File: config.mk
export PLATFORM = ihp-sg13g2
export DESIGN_NAME = ldpc_parity_readout_flat
export DESIGN_NICKNAME = d
export VERILOG_FILES = /design/src/rtl/ldpc_parity_readout_if.sv /design/src/rtl/ldpc_parity_readout.sv /design/src/flat_wrapper.sv
export SDC_FILE = /design/constraint.sdc
export NUM_CORES = 1
export LEC_CHECK = 0
export ABC_AREA = 0
export ABC_CLOCK_PERIOD_IN_PS = 1600
export BUFFER_PORTS_ARGS = -buffer_cell sg13g2_buf_2
export CORE_AREA = 20 20 178 243
export CTS_BUF_LIST = sg13g2_buf_16
export CTS_CLUSTER_DIAMETER = 50
export CTS_CLUSTER_SIZE = 4
export DETAILED_ROUTE_END_ITERATION = 10
export DIE_AREA = 0 0 198 263
export GPL_TIMING_DRIVEN = 0
export MAX_ROUTING_LAYER = Metal4
export PLACE_DENSITY = 0.61
export SETUP_SLACK_MARGIN = 0.4
export SKIP_LAST_GASP = 1
export SYNTH_ARGS = -nofsm -noshare
export SYNTH_HDL_FRONTEND = slang
export SYNTH_SLANG_ARGS = --single-unit
File: constraint.sdc
create_clock -name clk -period 1.6 [get_ports clk]
set_input_delay 0.24 -clock clk [delete_from_list [all_inputs] [get_ports clk]]
set_output_delay 0.24 -clock clk [all_outputs]
set_load 0.005 [all_outputs]
File: src/rtl/ldpc_parity_readout_if.sv
// Bundles the parity-RAM read port and the serial parity output stream of
// ldpc_parity_readout. The master side is the readout engine; the slave side is
// the RAM plus the downstream consumer.
interface ldpc_parity_readout_if #(
  parameter int ADDR_WIDTH = 7,
  parameter int DATA_WIDTH = 360
);
  logic                  re;
  logic [ADDR_WIDTH-1:0] rd_addr;
  logic [DATA_WIDTH-1:0] rd_data;
  logic                  m_valid;
  logic                  m_data;
  logic                  m_last;
  logic                  m_ready;

  modport master (
    output re, rd_addr, m_valid, m_data, m_last,
    input  rd_data, m_ready
  );

  modport slave (
    input  re, rd_addr, m_valid, m_data, m_last,
    output rd_data, m_ready
  );
endinterface

File: src/rtl/ldpc_parity_readout.sv
// Parity readout engine for an LDPC encoder. Walks the parity RAM column by
// column (rows inner loop), picks bit c of each row and streams the running
// XOR of those bits as a 1-bit valid/ready stream. A two-entry skid buffer
// absorbs the one-cycle RAM latency so the stream sustains one beat per cycle
// and never drops or repeats a bit under back-pressure.
module ldpc_parity_readout #(
  parameter int ADDR_WIDTH = 7,
  parameter int DATA_WIDTH = 360,
  parameter int DEPTH      = 72
) (
  input  logic                  clk,
  input  logic                  rst_n,
  input  logic                  start,
  input  logic [ADDR_WIDTH-1:0] q_rows,
  output logic                  busy,
  output logic                  done,
  ldpc_parity_readout_if.master bus
);

  localparam int                    COL_WIDTH   = (DATA_WIDTH > 1) ? $clog2(DATA_WIDTH) : 1;
  localparam logic [COL_WIDTH-1:0]  COL_LAST    = COL_WIDTH'(DATA_WIDTH - 1);
  localparam logic [ADDR_WIDTH:0]   DEPTH_LIMIT = (ADDR_WIDTH + 1)'(DEPTH);

  typedef enum logic [1:0] {
    S_IDLE  = 2'd0,
    S_RUN   = 2'd1,
    S_DRAIN = 2'd2
  } state_e;

  // Control state
  state_e                state_q, state_d;
  logic [ADDR_WIDTH-1:0] q_q, q_d;
  logic [ADDR_WIDTH-1:0] row_q, row_d;
  logic [COL_WIDTH-1:0]  col_q, col_d;
  logic                  done_q, done_d;

  // Read in flight: the bit column it targets and whether it is the frame's last bit
  logic                  pend_q;
  logic [COL_WIDTH-1:0]  pend_col_q;
  logic                  pend_last_q;

  // Skid buffer holding raw bits; the accumulator is applied at the output
  logic [1:0]            buf_raw_q;
  logic [1:0]            buf_last_q;
  logic                  wr_ptr_q;
  logic                  rd_ptr_q;
  logic [1:0]            count_q;
  logic                  acc_q;

  logic                  pop;
  logic                  push;
  logic                  issue;
  logic                  row_wrap;
  logic                  last_rd;
  logic                  q_ok;
  logic [1:0]            occ_after;

  // Output stream is driven straight from registers so it cannot change during a stall
  assign bus.m_valid = (count_q != 2'd0);
  assign bus.m_data  = bus.m_valid & (acc_q ^ buf_raw_q[rd_ptr_q]);
  assign bus.m_last  = bus.m_valid & buf_last_q[rd_ptr_q];

  assign pop       = bus.m_valid & bus.m_ready;
  assign push      = pend_q;
  // Occupancy the buffer will have once this cycle's pop and returning read settle
  assign occ_after = count_q + {1'b0, pend_q} - {1'b0, pop};
  assign issue     = (state_q == S_RUN) && (occ_after < 2'd2);
  assign row_wrap  = (row_q == q_q - ADDR_WIDTH'(1));
  assign last_rd   = row_wrap && (col_q == COL_LAST);
  assign q_ok      = (q_rows != '0) && ({1'b0, q_rows} <= DEPTH_LIMIT);

  assign bus.re      = issue;
  assign bus.rd_addr = row_q;
  assign busy        = (state_q != S_IDLE);
  assign done        = done_q;

  // Next-state logic: frame acceptance, row/column sweep and drain completion
  always_comb begin
    // NOTE: every output of this block gets a default first so no path leaves a latch.
    state_d = state_q;
    q_d     = q_q;
    row_d   = row_q;
    col_d   = col_q;
    done_d  = 1'b0;
    unique case (state_q)
      S_IDLE: begin
        if (start) begin
          if (q_ok) begin
            q_d     = q_rows;
            row_d   = '0;
            col_d   = '0;
            state_d = S_RUN;
          end else begin
            done_d = 1'b1;
          end
        end
      end
      S_RUN: begin
        if (issue) begin
          if (row_wrap) begin
            row_d = '0;
            if (col_q == COL_LAST) begin
              state_d = S_DRAIN;
            end else begin
              col_d = col_q + COL_WIDTH'(1);
            end
          end else begin
            row_d = row_q + ADDR_WIDTH'(1);
          end
        end
      end
      S_DRAIN: begin
        if (pop && bus.m_last) begin
          state_d = S_IDLE;
          done_d  = 1'b1;
        end
      end
      default: state_d = S_IDLE;
    endcase
  end

  // Control registers
  always_ff @(posedge clk or negedge rst_n) begin
    // NOTE: sequential state uses non-blocking assignment so every register samples pre-edge values.
    if (!rst_n) begin
      state_q <= S_IDLE;
      q_q     <= '0;
      row_q   <= '0;
      col_q   <= '0;
      done_q  <= 1'b0;
    end else begin
      state_q <= state_d;
      q_q     <= q_d;
      row_q   <= row_d;
      col_q   <= col_d;
      done_q  <= done_d;
    end
  end

  // Track the read issued this cycle so its data can be captured next cycle
  always_ff @(posedge clk or negedge rst_n) begin
    if (!rst_n) begin
      pend_q      <= 1'b0;
      pend_col_q  <= '0;
      pend_last_q <= 1'b0;
    end else begin
      pend_q      <= issue;
      pend_col_q  <= col_q;
      pend_last_q <= issue && last_rd;
    end
  end

  // Two-entry skid buffer: capture returning bits, release on handshake
  always_ff @(posedge clk or negedge rst_n) begin
    // NOTE: the two storage entries are only a few flops, so they are reset along with the pointers; a real RAM array would not be.
    if (!rst_n) begin
      buf_raw_q  <= '0;
      buf_last_q <= '0;
      wr_ptr_q   <= 1'b0;
      rd_ptr_q   <= 1'b0;
      count_q    <= 2'd0;
    end else begin
      if (push) begin
        buf_raw_q[wr_ptr_q]  <= bus.rd_data[pend_col_q];
        buf_last_q[wr_ptr_q] <= pend_last_q;
        wr_ptr_q             <= ~wr_ptr_q;
      end
      if (pop) begin
        rd_ptr_q <= ~rd_ptr_q;
      end
      count_q <= count_q + {1'b0, push} - {1'b0, pop};
    end
  end

  // Parity accumulator: latches each accepted output bit, cleared between frames
  always_ff @(posedge clk or negedge rst_n) begin
    if (!rst_n) begin
      acc_q <= 1'b0;
    end else if (state_q == S_IDLE) begin
      acc_q <= 1'b0;
    end else if (pop) begin
      acc_q <= bus.m_data;
    end
  end

endmodule

File: src/flat_wrapper.sv
// flat-port wrapper written by rule: the top's interface ports become plain ports
module ldpc_parity_readout_flat 
#(
  parameter int ADDR_WIDTH = 7,
  parameter int DATA_WIDTH = 360,
  parameter int DEPTH      = 72
)
  (clk, rst_n, start, q_rows, busy, done, bus_re, bus_rd_addr, bus_m_valid, bus_m_data, bus_m_last, bus_rd_data, bus_m_ready);
  ldpc_parity_readout_if #(.ADDR_WIDTH(ADDR_WIDTH), .DATA_WIDTH(DATA_WIDTH)) bus_i ();
  input  logic clk;
  input  logic rst_n;
  input  logic start;
  input  logic [ADDR_WIDTH-1:0] q_rows;
  output logic busy;
  output logic done;
  output wire logic [$bits(bus_i.re)-1:0] bus_re;
  output wire logic [$bits(bus_i.rd_addr)-1:0] bus_rd_addr;
  output wire logic [$bits(bus_i.m_valid)-1:0] bus_m_valid;
  output wire logic [$bits(bus_i.m_data)-1:0] bus_m_data;
  output wire logic [$bits(bus_i.m_last)-1:0] bus_m_last;
  input wire logic [$bits(bus_i.rd_data)-1:0] bus_rd_data;
  input wire logic [$bits(bus_i.m_ready)-1:0] bus_m_ready;
  assign bus_re = bus_i.re;
  assign bus_rd_addr = bus_i.rd_addr;
  assign bus_m_valid = bus_i.m_valid;
  assign bus_m_data = bus_i.m_data;
  assign bus_m_last = bus_i.m_last;
  assign bus_i.rd_data = bus_rd_data;
  assign bus_i.m_ready = bus_m_ready;
  ldpc_parity_readout #(.ADDR_WIDTH(ADDR_WIDTH), .DATA_WIDTH(DATA_WIDTH), .DEPTH(DEPTH)) u_core (.clk(clk), .rst_n(rst_n), .start(start), .q_rows(q_rows), .busy(busy), .done(done), .bus(bus_i));
endmodule
==> Word-level counts from Yosys, hierarchy flattened <==
Index checks and enable logic that the tools add are counted.
{ "word_totals": {"register_bits": 46, "latch_bits": 0, "ramBits": 0, "romBits": 0, "input_bits": 371, "output_inout_bits": 13, "word_cells": 92, "mem_count": 0} }
{ "op_classes": {"addsub": 5, "multipliers": 0, "div": 0, "order_cmp": 6, "n_eq_ne": 11, "shifts": 0, "n_mux": 34, "bitwise_logic": 6, "n_reduce_logical": 16} }
{ "op_table": {"columns": ["operator", "count"], "rows": [
  ["$mux 9", 5],
  ["$mux 7", 4],
  ["$pmux 9 s2", 1],
  ["$pmux 7 s2", 1],
  ["$mux 2", 6],
  ["$reduce_and 6->1", 2],
  ["$mux 1", 11],
  ["$lt 9x10->1 const B", 1],
  ["$add 9x1->9 const B", 1],
  ["$bmux 1 s9", 1],
  ["$eq 9x9->1 const B", 1],
  ["$ne 2x1->1 const B", 4],
  ["$reduce_bool 2->1", 4],
  ["$add 7x1->7 const B", 1],
  ["$eq 7x7->1", 1],
  ["$le 7x7->1 const B", 1],
  ["$reduce_bool 7->1", 1],
  ["$sub 7x1->7 const B", 1],
  ["$logic_and 1x1->1", 6],
  ["$ne 2x2->1 const B", 3],
  ["$pmux 2 s3", 1],
  ["$bwmux 2", 2],
  ["$lt 1x2->1 const B", 2],
  ["$reduce_and 4->1", 1],
  ["other kinds (13)", 16]
]} }

==> Depth between registers and ports, before layout <==
Gate-level depths: netlist of run 1.
{ "logic_depth": {"word_depth": 7, "mapped_depth": 11, "mapped_depth_nobuf": 8} }

==> Worst setup path after synthesis of run 1 <==
No wires, ideal clock.
{ "synth_timing": {"path_kind": "register to register", "startpoint": "reg u_core.pend_col_q[0]", "endpoint": "reg u_core.buf_raw_q[1]", "setup_time_ps": 122, "arrival_time_ps": 1243, "required_ps": 1478, "slack_ps": 235, "path_stages_with_launch": 10, "path_buffers": 2, "synth_period_minus_slack_ps": 1365, "path_cell_list": "dfrbpq_1 buf_16 buf_16 mux4_1 mux4_1 a221oi_1 nor3_1 nor2_1 a221oi_1 mux2_1"} }
{ "synth_between": {"elab_chain_len": 3} }
{ "synth_rtl": {"columns": ["item", "line_no", "rtl"], "rows": [
  ["start: declaration", "ldpc_parity_readout.sv:39", "logic [COL_WIDTH-1:0] pend_col_q;"],
  ["start signal: assignment", "ldpc_parity_readout.sv:148", "pend_col_q <= col_q;"],
  ["$bmux 1 s9", "ldpc_parity_readout.sv:164", "buf_raw_q[wr_ptr_q] <= bus.rd_data[pend_col_q];"],
  ["$mux 1 (implied by the code)", "ldpc_parity_readout.sv:164", null],
  ["$bwmux 2", "ldpc_parity_readout.sv:164", null],
  ["end signal: indexed assignment", "ldpc_parity_readout.sv:164", null],
  ["end: declaration", "ldpc_parity_readout.sv:43", "logic [1:0] buf_raw_q;"]
]} }
No other way between the ends. The select of a mux whose other input is x is not followed.
A chain may end at the register's enable or synchronous reset.

==> Worst setup path in the final report of run 1 <==
{ "layout_timing": {"startpoint": "reg u_core.pend_col_q[2]", "endpoint": "reg u_core.buf_raw_q[1]"} }
Same word-level chain as after synthesis.

==> results of run 1 <==
[per-stage QoR]
| stage | hold WS, ns | worst slack (ns) | TNS, ns |
|---|---|---|---|
| floorplan | 0.192 | 0.247 | 0 |
| global placement | 0.198 | -0.121 | -0.235 |
| detailed placement | 0.199 | -1.03 | -3.68 |
| CTS | 0.205 | -0.159 | -0.312 |
| global route | 0.211 | -0.329 | -0.645 |
| finish | 0.208 | -0.197 | -0.388 |
[worst max-delay path by stage]
stage / startpoint / end / slack, ns / depth (start not counted)
after global placement: u_core.pend_col_q[3] / u_core.buf_raw_q[1] / -0.12 / 10
final: u_core.pend_col_q[2] / u_core.buf_raw_q[1] / -0.20 / 12
after CTS: u_core.pend_col_q[3] / u_core.buf_raw_q[1] / -0.16 / 14
after global routing: u_core.pend_col_q[2] / u_core.buf_raw_q[1] / -0.33 / 13
after floorplan: u_core.pend_col_q[3] / u_core.buf_raw_q[1] / 0.25 / 10
after detailed placement: u_core.pend_col_q[3] / u_core.buf_raw_q[1] / -1.03 / 13
[logic make-up after synthesis]
group	count (synthesis)	synth area share, %
multiplexers	130	38.5
AO/OA/AOI/OAI	86	8.55
AND/OR/NAND/NOR	203	18.1
buffers and inverters	71	11.8
flip-flops	46	22.0
XOR/XNOR	8	1.13
[state kept, by name (all words and copies together) (netlist names)]
register            cells
u_core.col_q            9
u_core.pend_col_q       9
u_core.bus.rd_addr      7
u_core.q_q              7
u_core.buf_last_q       2
u_core.buf_raw_q        2
u_core.count_q          2
u_core.state_q          2
u_core.acc_q            1
u_core.done             1
u_core.pend_last_q      1
u_core.pend_q           1
u_core.rd_ptr_q         1
u_core.wr_ptr_q         1
[critical path: cells and delay by family, from the launching register on]
family,cells,cell delay [ns]
buf+inv,5,0.53
simple gates,2,0.13
mux,3,0.53
compound gates,2,0.29
flops,1,0.20
[cell usage after synthesis, types with 10 or more instances]
cell      instances
mux2_1           50
dfrbpq_1         46
a21oi_1          20
nand2_1          32
a221oi_1         13
nand3_1          19
inv_1            15
nor2b_1          16
buf_2            10
nor3_1           15
nor2_1           37
o21ai_1          41
mux4_1           80
buf_8            18
buf_4            14
nand2b_1         25
a22oi_1          10
[power groups by stage]
| stage | registers, mW | logic, mW | clock network (mW) |
|---|---|---|---|
| 6_report | 2.26 | 5.46 | 1.19 |
| 5_1_grt | 2.29 | 5.75 | 1.26 |
| 4_1_cts | 2.26 | 5.32 | 1.21 |
| 3_5_place_dp | 2.26 | 4.83 | 0 |
| 3_3_place_gp | 2.25 | 4.60 | 0 |
| 2_1_floorplan | 2.21 | 3.45 | 0 |
[layer usage]
| layer | wire length (µm) | track usage [%] |
|---|---|---|
| Metal5 | 0 | - |
| Metal2 | 20100 | 24.7 |
| Metal4 | 2580 | 1.13 |
| Metal3 | 20400 | 17.0 |
[what timing repair did]
item | in CTS | in global routing
hold endpoints to repair | 0 | 0
pin swaps | 27 | 13
gates resized for setup | 113 | 13
endpoints found under the setup margin | 26 | 22
setup buffers | 27 | 9
hold buffers | 0 | 0
[final cells by class]
| class | instances | area, µm² | area share, % |
|---|---|---|---|
| Clock inverter | 7 | 38.1 | 0.244 |
| Inverter | 17 | 96.2 | 0.615 |
| Timing Repair Buffer | 461 | 4750 | 30.4 |
| Buffer | 54 | 1200 | 7.67 |
| Sequential cell | 46 | 2270 | 14.5 |
| Multi-Input combinational cell | 427 | 6890 | 44.0 |
| Clock buffer | 9 | 408 | 2.61 |
==> reports/summary.md, run 1 <==
* run status: finished with violations
* violations in the final reports: setup timing
* worst-path maximum fanout: 8
* initial antenna violation count: 0
* clock latency on the worst-skew pair: 0.16 ns
* worst setup slack for register-to-register paths: -0.20 ns
* wire length after detailed routing: 43.1 mm
* pin count of the biggest net entering global routing: 9
* root cell of the clock tree: buf_16
* fraction of layout instances using a drive strength above 1: 51.4%
* number of tap instances: 0
* number of cells in the finished layout apart from fillers: 1,021
* number of antenna cells inserted: 0
* RSZ-0062 raised after global routing: yes
* total iterations of the first detailed-routing run: 5
* drt first-iter violations: 449
* overall via count from detail_route: 6,565
* Final Wtd Congestion: 0.819
* final clock skew: 0.00707 ns
* area share of the leading cell type in the synthesized netlist: 29.7%
* max-fanout violation count: 0
* Max IR drop VDD: 9.53 mV
* CP required: 1.64 ns
* flops & latches, synth: 46
* top flip-flop cell by instance count after synthesis: dfrbpq_1
* category of the most critical setup path: reg2reg
* Power per Cell Area: 570 nW/µm²
* Worst-path clk slew: 0.02 ns
* I/O pin cnt: 384
* worst hold path stage count: 0
* Hold Path Sink: u_core.pend_col_q[0]
* MaxCap Viol Count: 0
* via-per-instance ratio: 6.43
* dpl cells: 969
* leftover overflow at the end of global routing: 0
* Worst Tran Pin Value: 0.287 ns
* type of destination of the critical path: flop
* cell types occupying the most area after synthesis: mux4_1, dfrbpq_1, mux2_1
* Worst Hold Class: reg2reg
* half-perimeter wire length after detailed placement: 37.9 mm
* delay of the slowest cell on the worst path: 0.27 ns
* total clock sinks: 46
* total placed instance area: 14,100 µm²
* startpoint types: flop
* Worst Reg2Reg Path Length in Cells: 12
* max_slew headroom: 88.6%
* via count of the first global-routing pass: 6,624
* cells after synthesis: 544
* DR DRC count: 0
* Max stage delay cell, worst path: mux4_1
* TritonCTS clock tree: built
* period utilisation layout: 112%
* total die area: 52,100 µm²
* Net Count, Synth: 915
* Combinational Power Share: 61.3%
* most common library cell in the layout ignoring fill and taps: buf_2
* placeable core region: 34,500 µm²
* r2r startpoint: u_core.pend_col_q[2]
* number of failing setup endpoints in the final timing report: 2
* number of fill cells in the layout: 2,058
* number of CTS-inserted buffers: 9
* f_max: 0.556 GHz
* wire length of the first global-routing pass: 58.5 mm
* average instance area after synthesis: 18.9 µm²
* Cell Rows: 58
* final critical-path setup slack: -0.197 ns
* quantity of I/O buffers inserted on ports: 382
* Fin. Hold Viols: 0
* switching share of power: 31.1%
* Netlist Area Pre-Place: 10,300 µm²
* proportion of synthesized chip area in sequential cells: 22.0%
* starting density of the core: 29.7%
* clock network fraction of total power: 13.4%
* area growth from synthesis to final layout: 52.4%
* launch point of the worst hold path: u_core.col_q[0]
* pins over their slew limit: 0
* Total Power Consumption: 8.91 mW
* fin nets: 1,387
* total track usage: 14.5%
* Max Root-Sink Buffers: 2
* fraction of power consumed by sequential logic: 25.3%
* endpoint of the most critical register-to-register path: u_core.buf_raw_q[1]
* core utilization of the finished layout: 45.3%
* net load switching power: 2.77 mW
* leading cell types in the layout, fill and taps excluded: buf_2, mux4_1, mux2_1
* Avg WL per Cell: 42.2 µm
* Final Critical Period: 1.80 ns
* static power due to leakage: 1320 nW
* Distinct cells, synth: 38
* Worst EP arrival: 1.84 ns
* total number of H-tree levels: 3
* DIE HEIGHT: 263 µm
* Antenna Nets Post-Route: 0
* Int Pwr: 6.14 mW
* count of synthesis-stage warnings from yosys: 1
* Die X-Extent: 198 µm
* ordered cell list for the critical path: buf_16 -> buf_1 -> buf_8 -> buf_4 -> mux4_1 -> mux2_1 -> a221oi_1 -> nor3_1 -> nor2_1 -> a221oi_1 -> buf_2 -> mux2_1
* Final Cell Area: 15,600 µm²
* Yosys top cell by area: mux4_1
Note: power is estimated with default switching activity, not from simulation.
==> inputs of run 2 (changes only) <==
SKIP_CTS_REPAIR_TIMING = 1   (was unset)
==> run 2 against run 1 <==
Against the previous run:
- the run still ends with setup timing unresolved
- sequential power is essentially flat
- global-route usage shrank 0.25 points
- critical path type unchanged
- worst setup slack is essentially flat
- clock power is essentially flat
- largest cell class unchanged
- critical endpoint unchanged
- wire length grew 0.44%
- register-to-register slack is essentially flat
==> reports/summary.md, run 2 (synthesized netlist as in run 1, its figures left out) <==
* pin count of the biggest net entering global routing: 9
* number of tap instances: 0
* initial antenna violation count: 0
* Final Cell Area: 15,600 µm²
* Worst Tran Pin Value: 0.278 ns
* ordered cell list for the critical path: buf_16 -> buf_8 -> buf_8 -> buf_8 -> buf_4 -> mux4_1 -> a221oi_1 -> a221oi_1 -> nor3_1 -> a221oi_1 -> buf_2 -> mux2_1
* pins over their slew limit: 0
* MaxCap Viol Count: 0
* overall via count from detail_route: 6,661
* Avg WL per Cell: 41.8 µm
* RSZ-0062 raised after global routing: yes
* Max Root-Sink Buffers: 2
* DR DRC count: 0
* Worst Hold Class: reg2reg
* violations in the final reports: setup timing
* type of destination of the critical path: flop
* number of CTS-inserted buffers: 9
* total die area: 52,100 µm²
* Antenna Nets Post-Route: 0
* placeable core region: 34,500 µm²
* Max IR drop VDD: 11.2 mV
* number of failing setup endpoints in the final timing report: 2
* period utilisation layout: 112%
* wire length after detailed routing: 43.3 mm
* CP required: 1.64 ns
* half-perimeter wire length after detailed placement: 37.9 mm
* number of antenna cells inserted: 0
* startpoint types: flop
* Fin. Hold Viols: 0
* Power per Cell Area: 574 nW/µm²
* area growth from synthesis to final layout: 52.1%
* run status: finished with violations
* I/O pin cnt: 384
* clock latency on the worst-skew pair: 0.16 ns
* leading cell types in the layout, fill and taps excluded: buf_2, mux4_1, buf_1
* Max stage delay cell, worst path: mux4_1
* most common library cell in the layout ignoring fill and taps: buf_2
* total clock sinks: 46
* Cell Rows: 58
* total number of H-tree levels: 3
* starting density of the core: 29.7%
* max-fanout violation count: 0
* DIE HEIGHT: 263 µm
* Worst EP arrival: 1.84 ns
* total placed instance area: 14,100 µm²
* Die X-Extent: 198 µm
* fin nets: 1,402
* final clock skew: 0.00519 ns
* number of fill cells in the layout: 2,062
* total iterations of the first detailed-routing run: 6
* via count of the first global-routing pass: 6,499
* fraction of layout instances using a drive strength above 1: 50.2%
* Final Critical Period: 1.80 ns
* TritonCTS clock tree: built
* drt first-iter violations: 512
* Final Wtd Congestion: 0.819
* worst-path maximum fanout: 8
* Buf+Inv Stages, Crit Path: 6
* delay of the slowest cell on the worst path: 0.27 ns
* core utilization of the finished layout: 45.2%
* via-per-instance ratio: 6.43
* family of cells with the greatest summed delay on the critical path: buffers and inverters
* total track usage: 14.3%
* wire length of the first global-routing pass: 57.4 mm
* static power due to leakage: 1320 nW
* f_max: 0.557 GHz
* Largest regs: u_core.col_q: 9 flops, u_core.pend_col_q: 9 flops
* max_slew headroom: 88.9%
* Worst-path clk slew: 0.02 ns
* category of the most critical setup path: reg2reg
* final critical-path setup slack: -0.197 ns
* root cell of the clock tree: buf_16
* leftover overflow at the end of global routing: 0
* quantity of I/O buffers inserted on ports: 382
## run 2: cell count changes in the layout (fill, tap and decap cells not counted)
cell,previous run,this run
nor2_2,6,5
buf_8,40,33
buf_4,26,27
buf_2,398,400
buf_16,26,25
nand2_1,30,31
a21oi_2,1,2
a21oi_1,20,19
buf_1,34,54
nor2b_2,5,6
nor2b_1,15,14
nand2_2,3,2
nor2_1,34,35
## run 2: final timing paths
path	from	cells past startpoint	slack (ns)	end
worst max-delay path	u_core.pend_col_q[0]	12	-0.20	u_core.buf_raw_q[1]
worst max register to register	u_core.pend_col_q[0]	12	-0.20	u_core.buf_raw_q[1]
max in group asynchronous	rst_n	3	0.86	u_core.pend_q
min in group asynchronous	rst_n	2	0.40	u_core.q_q[6]
worst min-delay path	u_core.col_q[0]	0	0.20	u_core.pend_col_q[0]
worst min register to register	u_core.col_q[0]	0	0.20	u_core.pend_col_q[0]
## run 2: layer usage
metal	GRT usage, %	wire length (µm)	up-vias
Metal1	-	-	3200
Metal2	24.4	20500	3200
Metal3	16.9	20300	261
Metal4	0.697	2440	0
Metal5	-	0	-
## run 2: power breakdown
part | switching [mW] | total (mW) | internal [mW]
clock | 0.363 | 1.19 | 0.830
sequential | 0.195 | 2.26 | 2.06
combinational | 2.25 | 5.51 | 3.26
## run 2: layout make-up
type                       count  area (µm²)  area share [%]
multi-input combinational    427        6890            44.1
buffer                        54        1200            7.72
inverter                      17        96.2           0.616
clock buffer                   9         408            2.61
sequential                    46        2270            14.5
clock inverter                 7        38.1           0.244
timing repair buffer         476        4710            30.2
## run 2: stage by stage
stage	setup slack, ns	total power, mW	TNS, ns	hold WS [ns]	std cells
after global placement	-0.121	6.85	-0.235	0.198	926
after global routing	-0.294	9.34	-0.574	0.211	1036
after detailed placement	-1.03	7.09	-3.68	0.199	969
after CTS	-1.08	8.32	-2.74	0.205	985
after floorplan	0.247	5.65	0	0.192	544
final	-0.197	8.96	-0.387	0.204	1036
==> inputs of run 3 (changes only) <==
CORE_AREA = 20 20 206 209   (was 20 20 178 243)
DIE_AREA = 0 0 226 229   (was 0 0 198 263)
PLACE_DENSITY = unset   (was 0.61)
PLACE_DENSITY_LB_ADDON = 0.3   (was unset)
==> run 3 against run 2 <==
Against the previous run:
- the run still ends with setup timing unresolved
- via count shrank 4.1%
- hold slack lost 0.0011 ns
- combinational power is 3% lower
- sequential power about the same
- critical path depth up 1
- register-to-register slack worse by 0.05 ns
- largest power group unchanged
- die area fell by 0.61%
- final cell count shrank 0.58%
==> reports/summary.md, run 3 (synthesized netlist as in run 1, its figures left out) <==
* Metal2 track demand over resource: 24.0%
* delay of the slowest cell on the worst path: 0.28 ns
* number of fill cells in the layout: 2,067
* Max stage delay cell, worst path: a221oi_1
* total die area: 51,800 µm²
* drt first-iter violations: 444
* f_max: 0.541 GHz
* I/O pin cnt: 384
* most common library cell in the layout ignoring fill and taps: buf_2
* via count of the first global-routing pass: 6,428
* Max IR drop VDD: 11.3 mV
* wire length after detailed routing: 41.0 mm
* Final Cell Area: 15,500 µm²
* family of cells with the greatest summed delay on the critical path: compound AO/OA/AOI/OAI gates
* ordered cell list for the critical path: buf_16 -> buf_8 -> buf_16 -> buf_8 -> buf_8 -> o21ai_1 -> a221oi_1 -> a221oi_1 -> nor3_1 -> o21ai_1 -> a221oi_1 -> buf_2 -> mux2_1
* Fin. Hold Viols: 0
* final clock skew: 0.00354 ns
* Final Critical Period: 1.85 ns
* Buf+Inv Stages, Crit Path: 6
* run status: finished with violations
* Power per Cell Area: 568 nW/µm²
* TritonCTS clock tree: built
* CP required: 1.65 ns
* DR DRC count: 0
* GR Metal3 Demand/Resource: 15.7%
* Largest regs: u_core.col_q: 9 flops, u_core.pend_col_q: 9 flops
* placeable core region: 34,400 µm²
* leftover overflow at the end of global routing: 0
* total placed instance area: 14,100 µm²
* static power due to leakage: 1310 nW
* dpl cells: 969
* final critical-path setup slack: -0.249 ns
* total track usage: 13.6%
* type of destination of the critical path: flop
* Final Wtd Congestion: 0.806
* number of failing setup endpoints in the final timing report: 2
* violations in the final reports: setup timing
* Avg WL per Cell: 39.8 µm
* Cell Rows: 49
* category of the most critical setup path: reg2reg
* RSZ-0062 raised after global routing: yes
* pre-CTS setup slack: -1.00 ns
* initial antenna violation count: 0
* quantity of I/O buffers inserted on ports: 382
* starting density of the core: 29.8%
* area growth from synthesis to final layout: 51.2%
* total number of H-tree levels: 3
* Worst-path clk slew: 0.02 ns
* Worst Tran Pin Value: 0.296 ns
* r2r startpoint: u_core.pend_col_q[2]
* MaxCap Viol Count: 0
* number of antenna cells inserted: 0
* DIE HEIGHT: 229 µm
* Crit. Startpoint: u_core.pend_col_q[2]
* pins over their slew limit: 0
* Die X-Extent: 226 µm
* fraction of layout instances using a drive strength above 1: 50.3%
* total iterations of the first detailed-routing run: 5
* max-fanout violation count: 0
* via-per-instance ratio: 6.20
* clock latency on the worst-skew pair: 0.16 ns
* number of cells in the finished layout apart from fillers: 1,030
* startpoint types: flop
* max_slew headroom: 88.2%
* half-perimeter wire length after detailed placement: 35.5 mm
* pin count of the biggest net entering global routing: 9
* Antenna Nets Post-Route: 0
* fin nets: 1,396
* total clock sinks: 46
* Total Negative Setup Slacks: -0.494 ns
* Worst Hold Class: reg2reg
* period utilisation layout: 116%
* number of CTS-inserted buffers: 9
* root cell of the clock tree: buf_16
* number of tap instances: 0
* busiest metal layer after global routing: Metal2
* overall via count from detail_route: 6,385
* Max Root-Sink Buffers: 2
* GR Util Metal4: 0.267%
* worst-path maximum fanout: 8
* wire length of the first global-routing pass: 54.6 mm
* Worst EP arrival: 1.90 ns
* core utilization of the finished layout: 45.1%
* launch point of the worst hold path: u_core.col_q[0]
* leading cell types in the layout, fill and taps excluded: buf_2, mux4_1, buf_1
run 3: metrics by stage:
| step | total power [mW] | hold slack (ns) |
|---|---|---|
| 3_3_place_gp | 6.87 | 0.196 |
| 3_5_place_dp | 7.09 | 0.199 |
| 2_1_floorplan | 5.65 | 0.192 |
| 5_1_grt | 9.24 | 0.214 |
| 6_report | 8.82 | 0.203 |
| 4_1_cts | 8.33 | 0.206 |
run 3: worst paths after layout:
check                                             to  slack [ns]  depth (start not counted)
min in group asynchronous        u_core.buf_raw_q[1]        0.44                          2
worst max-delay path             u_core.buf_raw_q[1]       -0.25                         13
max in group asynchronous            u_core.col_q[5]        0.67                          4
worst min register to register  u_core.pend_col_q[0]        0.20                          0
worst min-delay path            u_core.pend_col_q[0]        0.20                          0
worst max register to register   u_core.buf_raw_q[1]       -0.25                         13
run 3: final cells by class:
type	count	area, µm²	share of cell area, %
multi-input combinational	427	6890	44.4
inverter	17	96.2	0.619
timing repair buffer	470	4610	29.7
buffer	54	1210	7.78
clock buffer	9	408	2.63
sequential	46	2270	14.6
clock inverter	7	38.1	0.245
run 3: power breakdown:
part	switching [mW]	internal (mW)
clock	0.373	0.830
combinational	2.18	3.17
sequential	0.196	2.06
total	2.75	6.06
run 3: routing by layer:
| metal | up-vias | wire length, µm | part of all wire, % |
|---|---|---|---|
| Metal5 | - | 0 | 0 |
| Metal1 | 3180 | - | - |
| Metal2 | 3016 | 21100 | 51 |
| Metal4 | 0 | 1420 | 3.5 |
| Metal3 | 189 | 18500 | 45 |
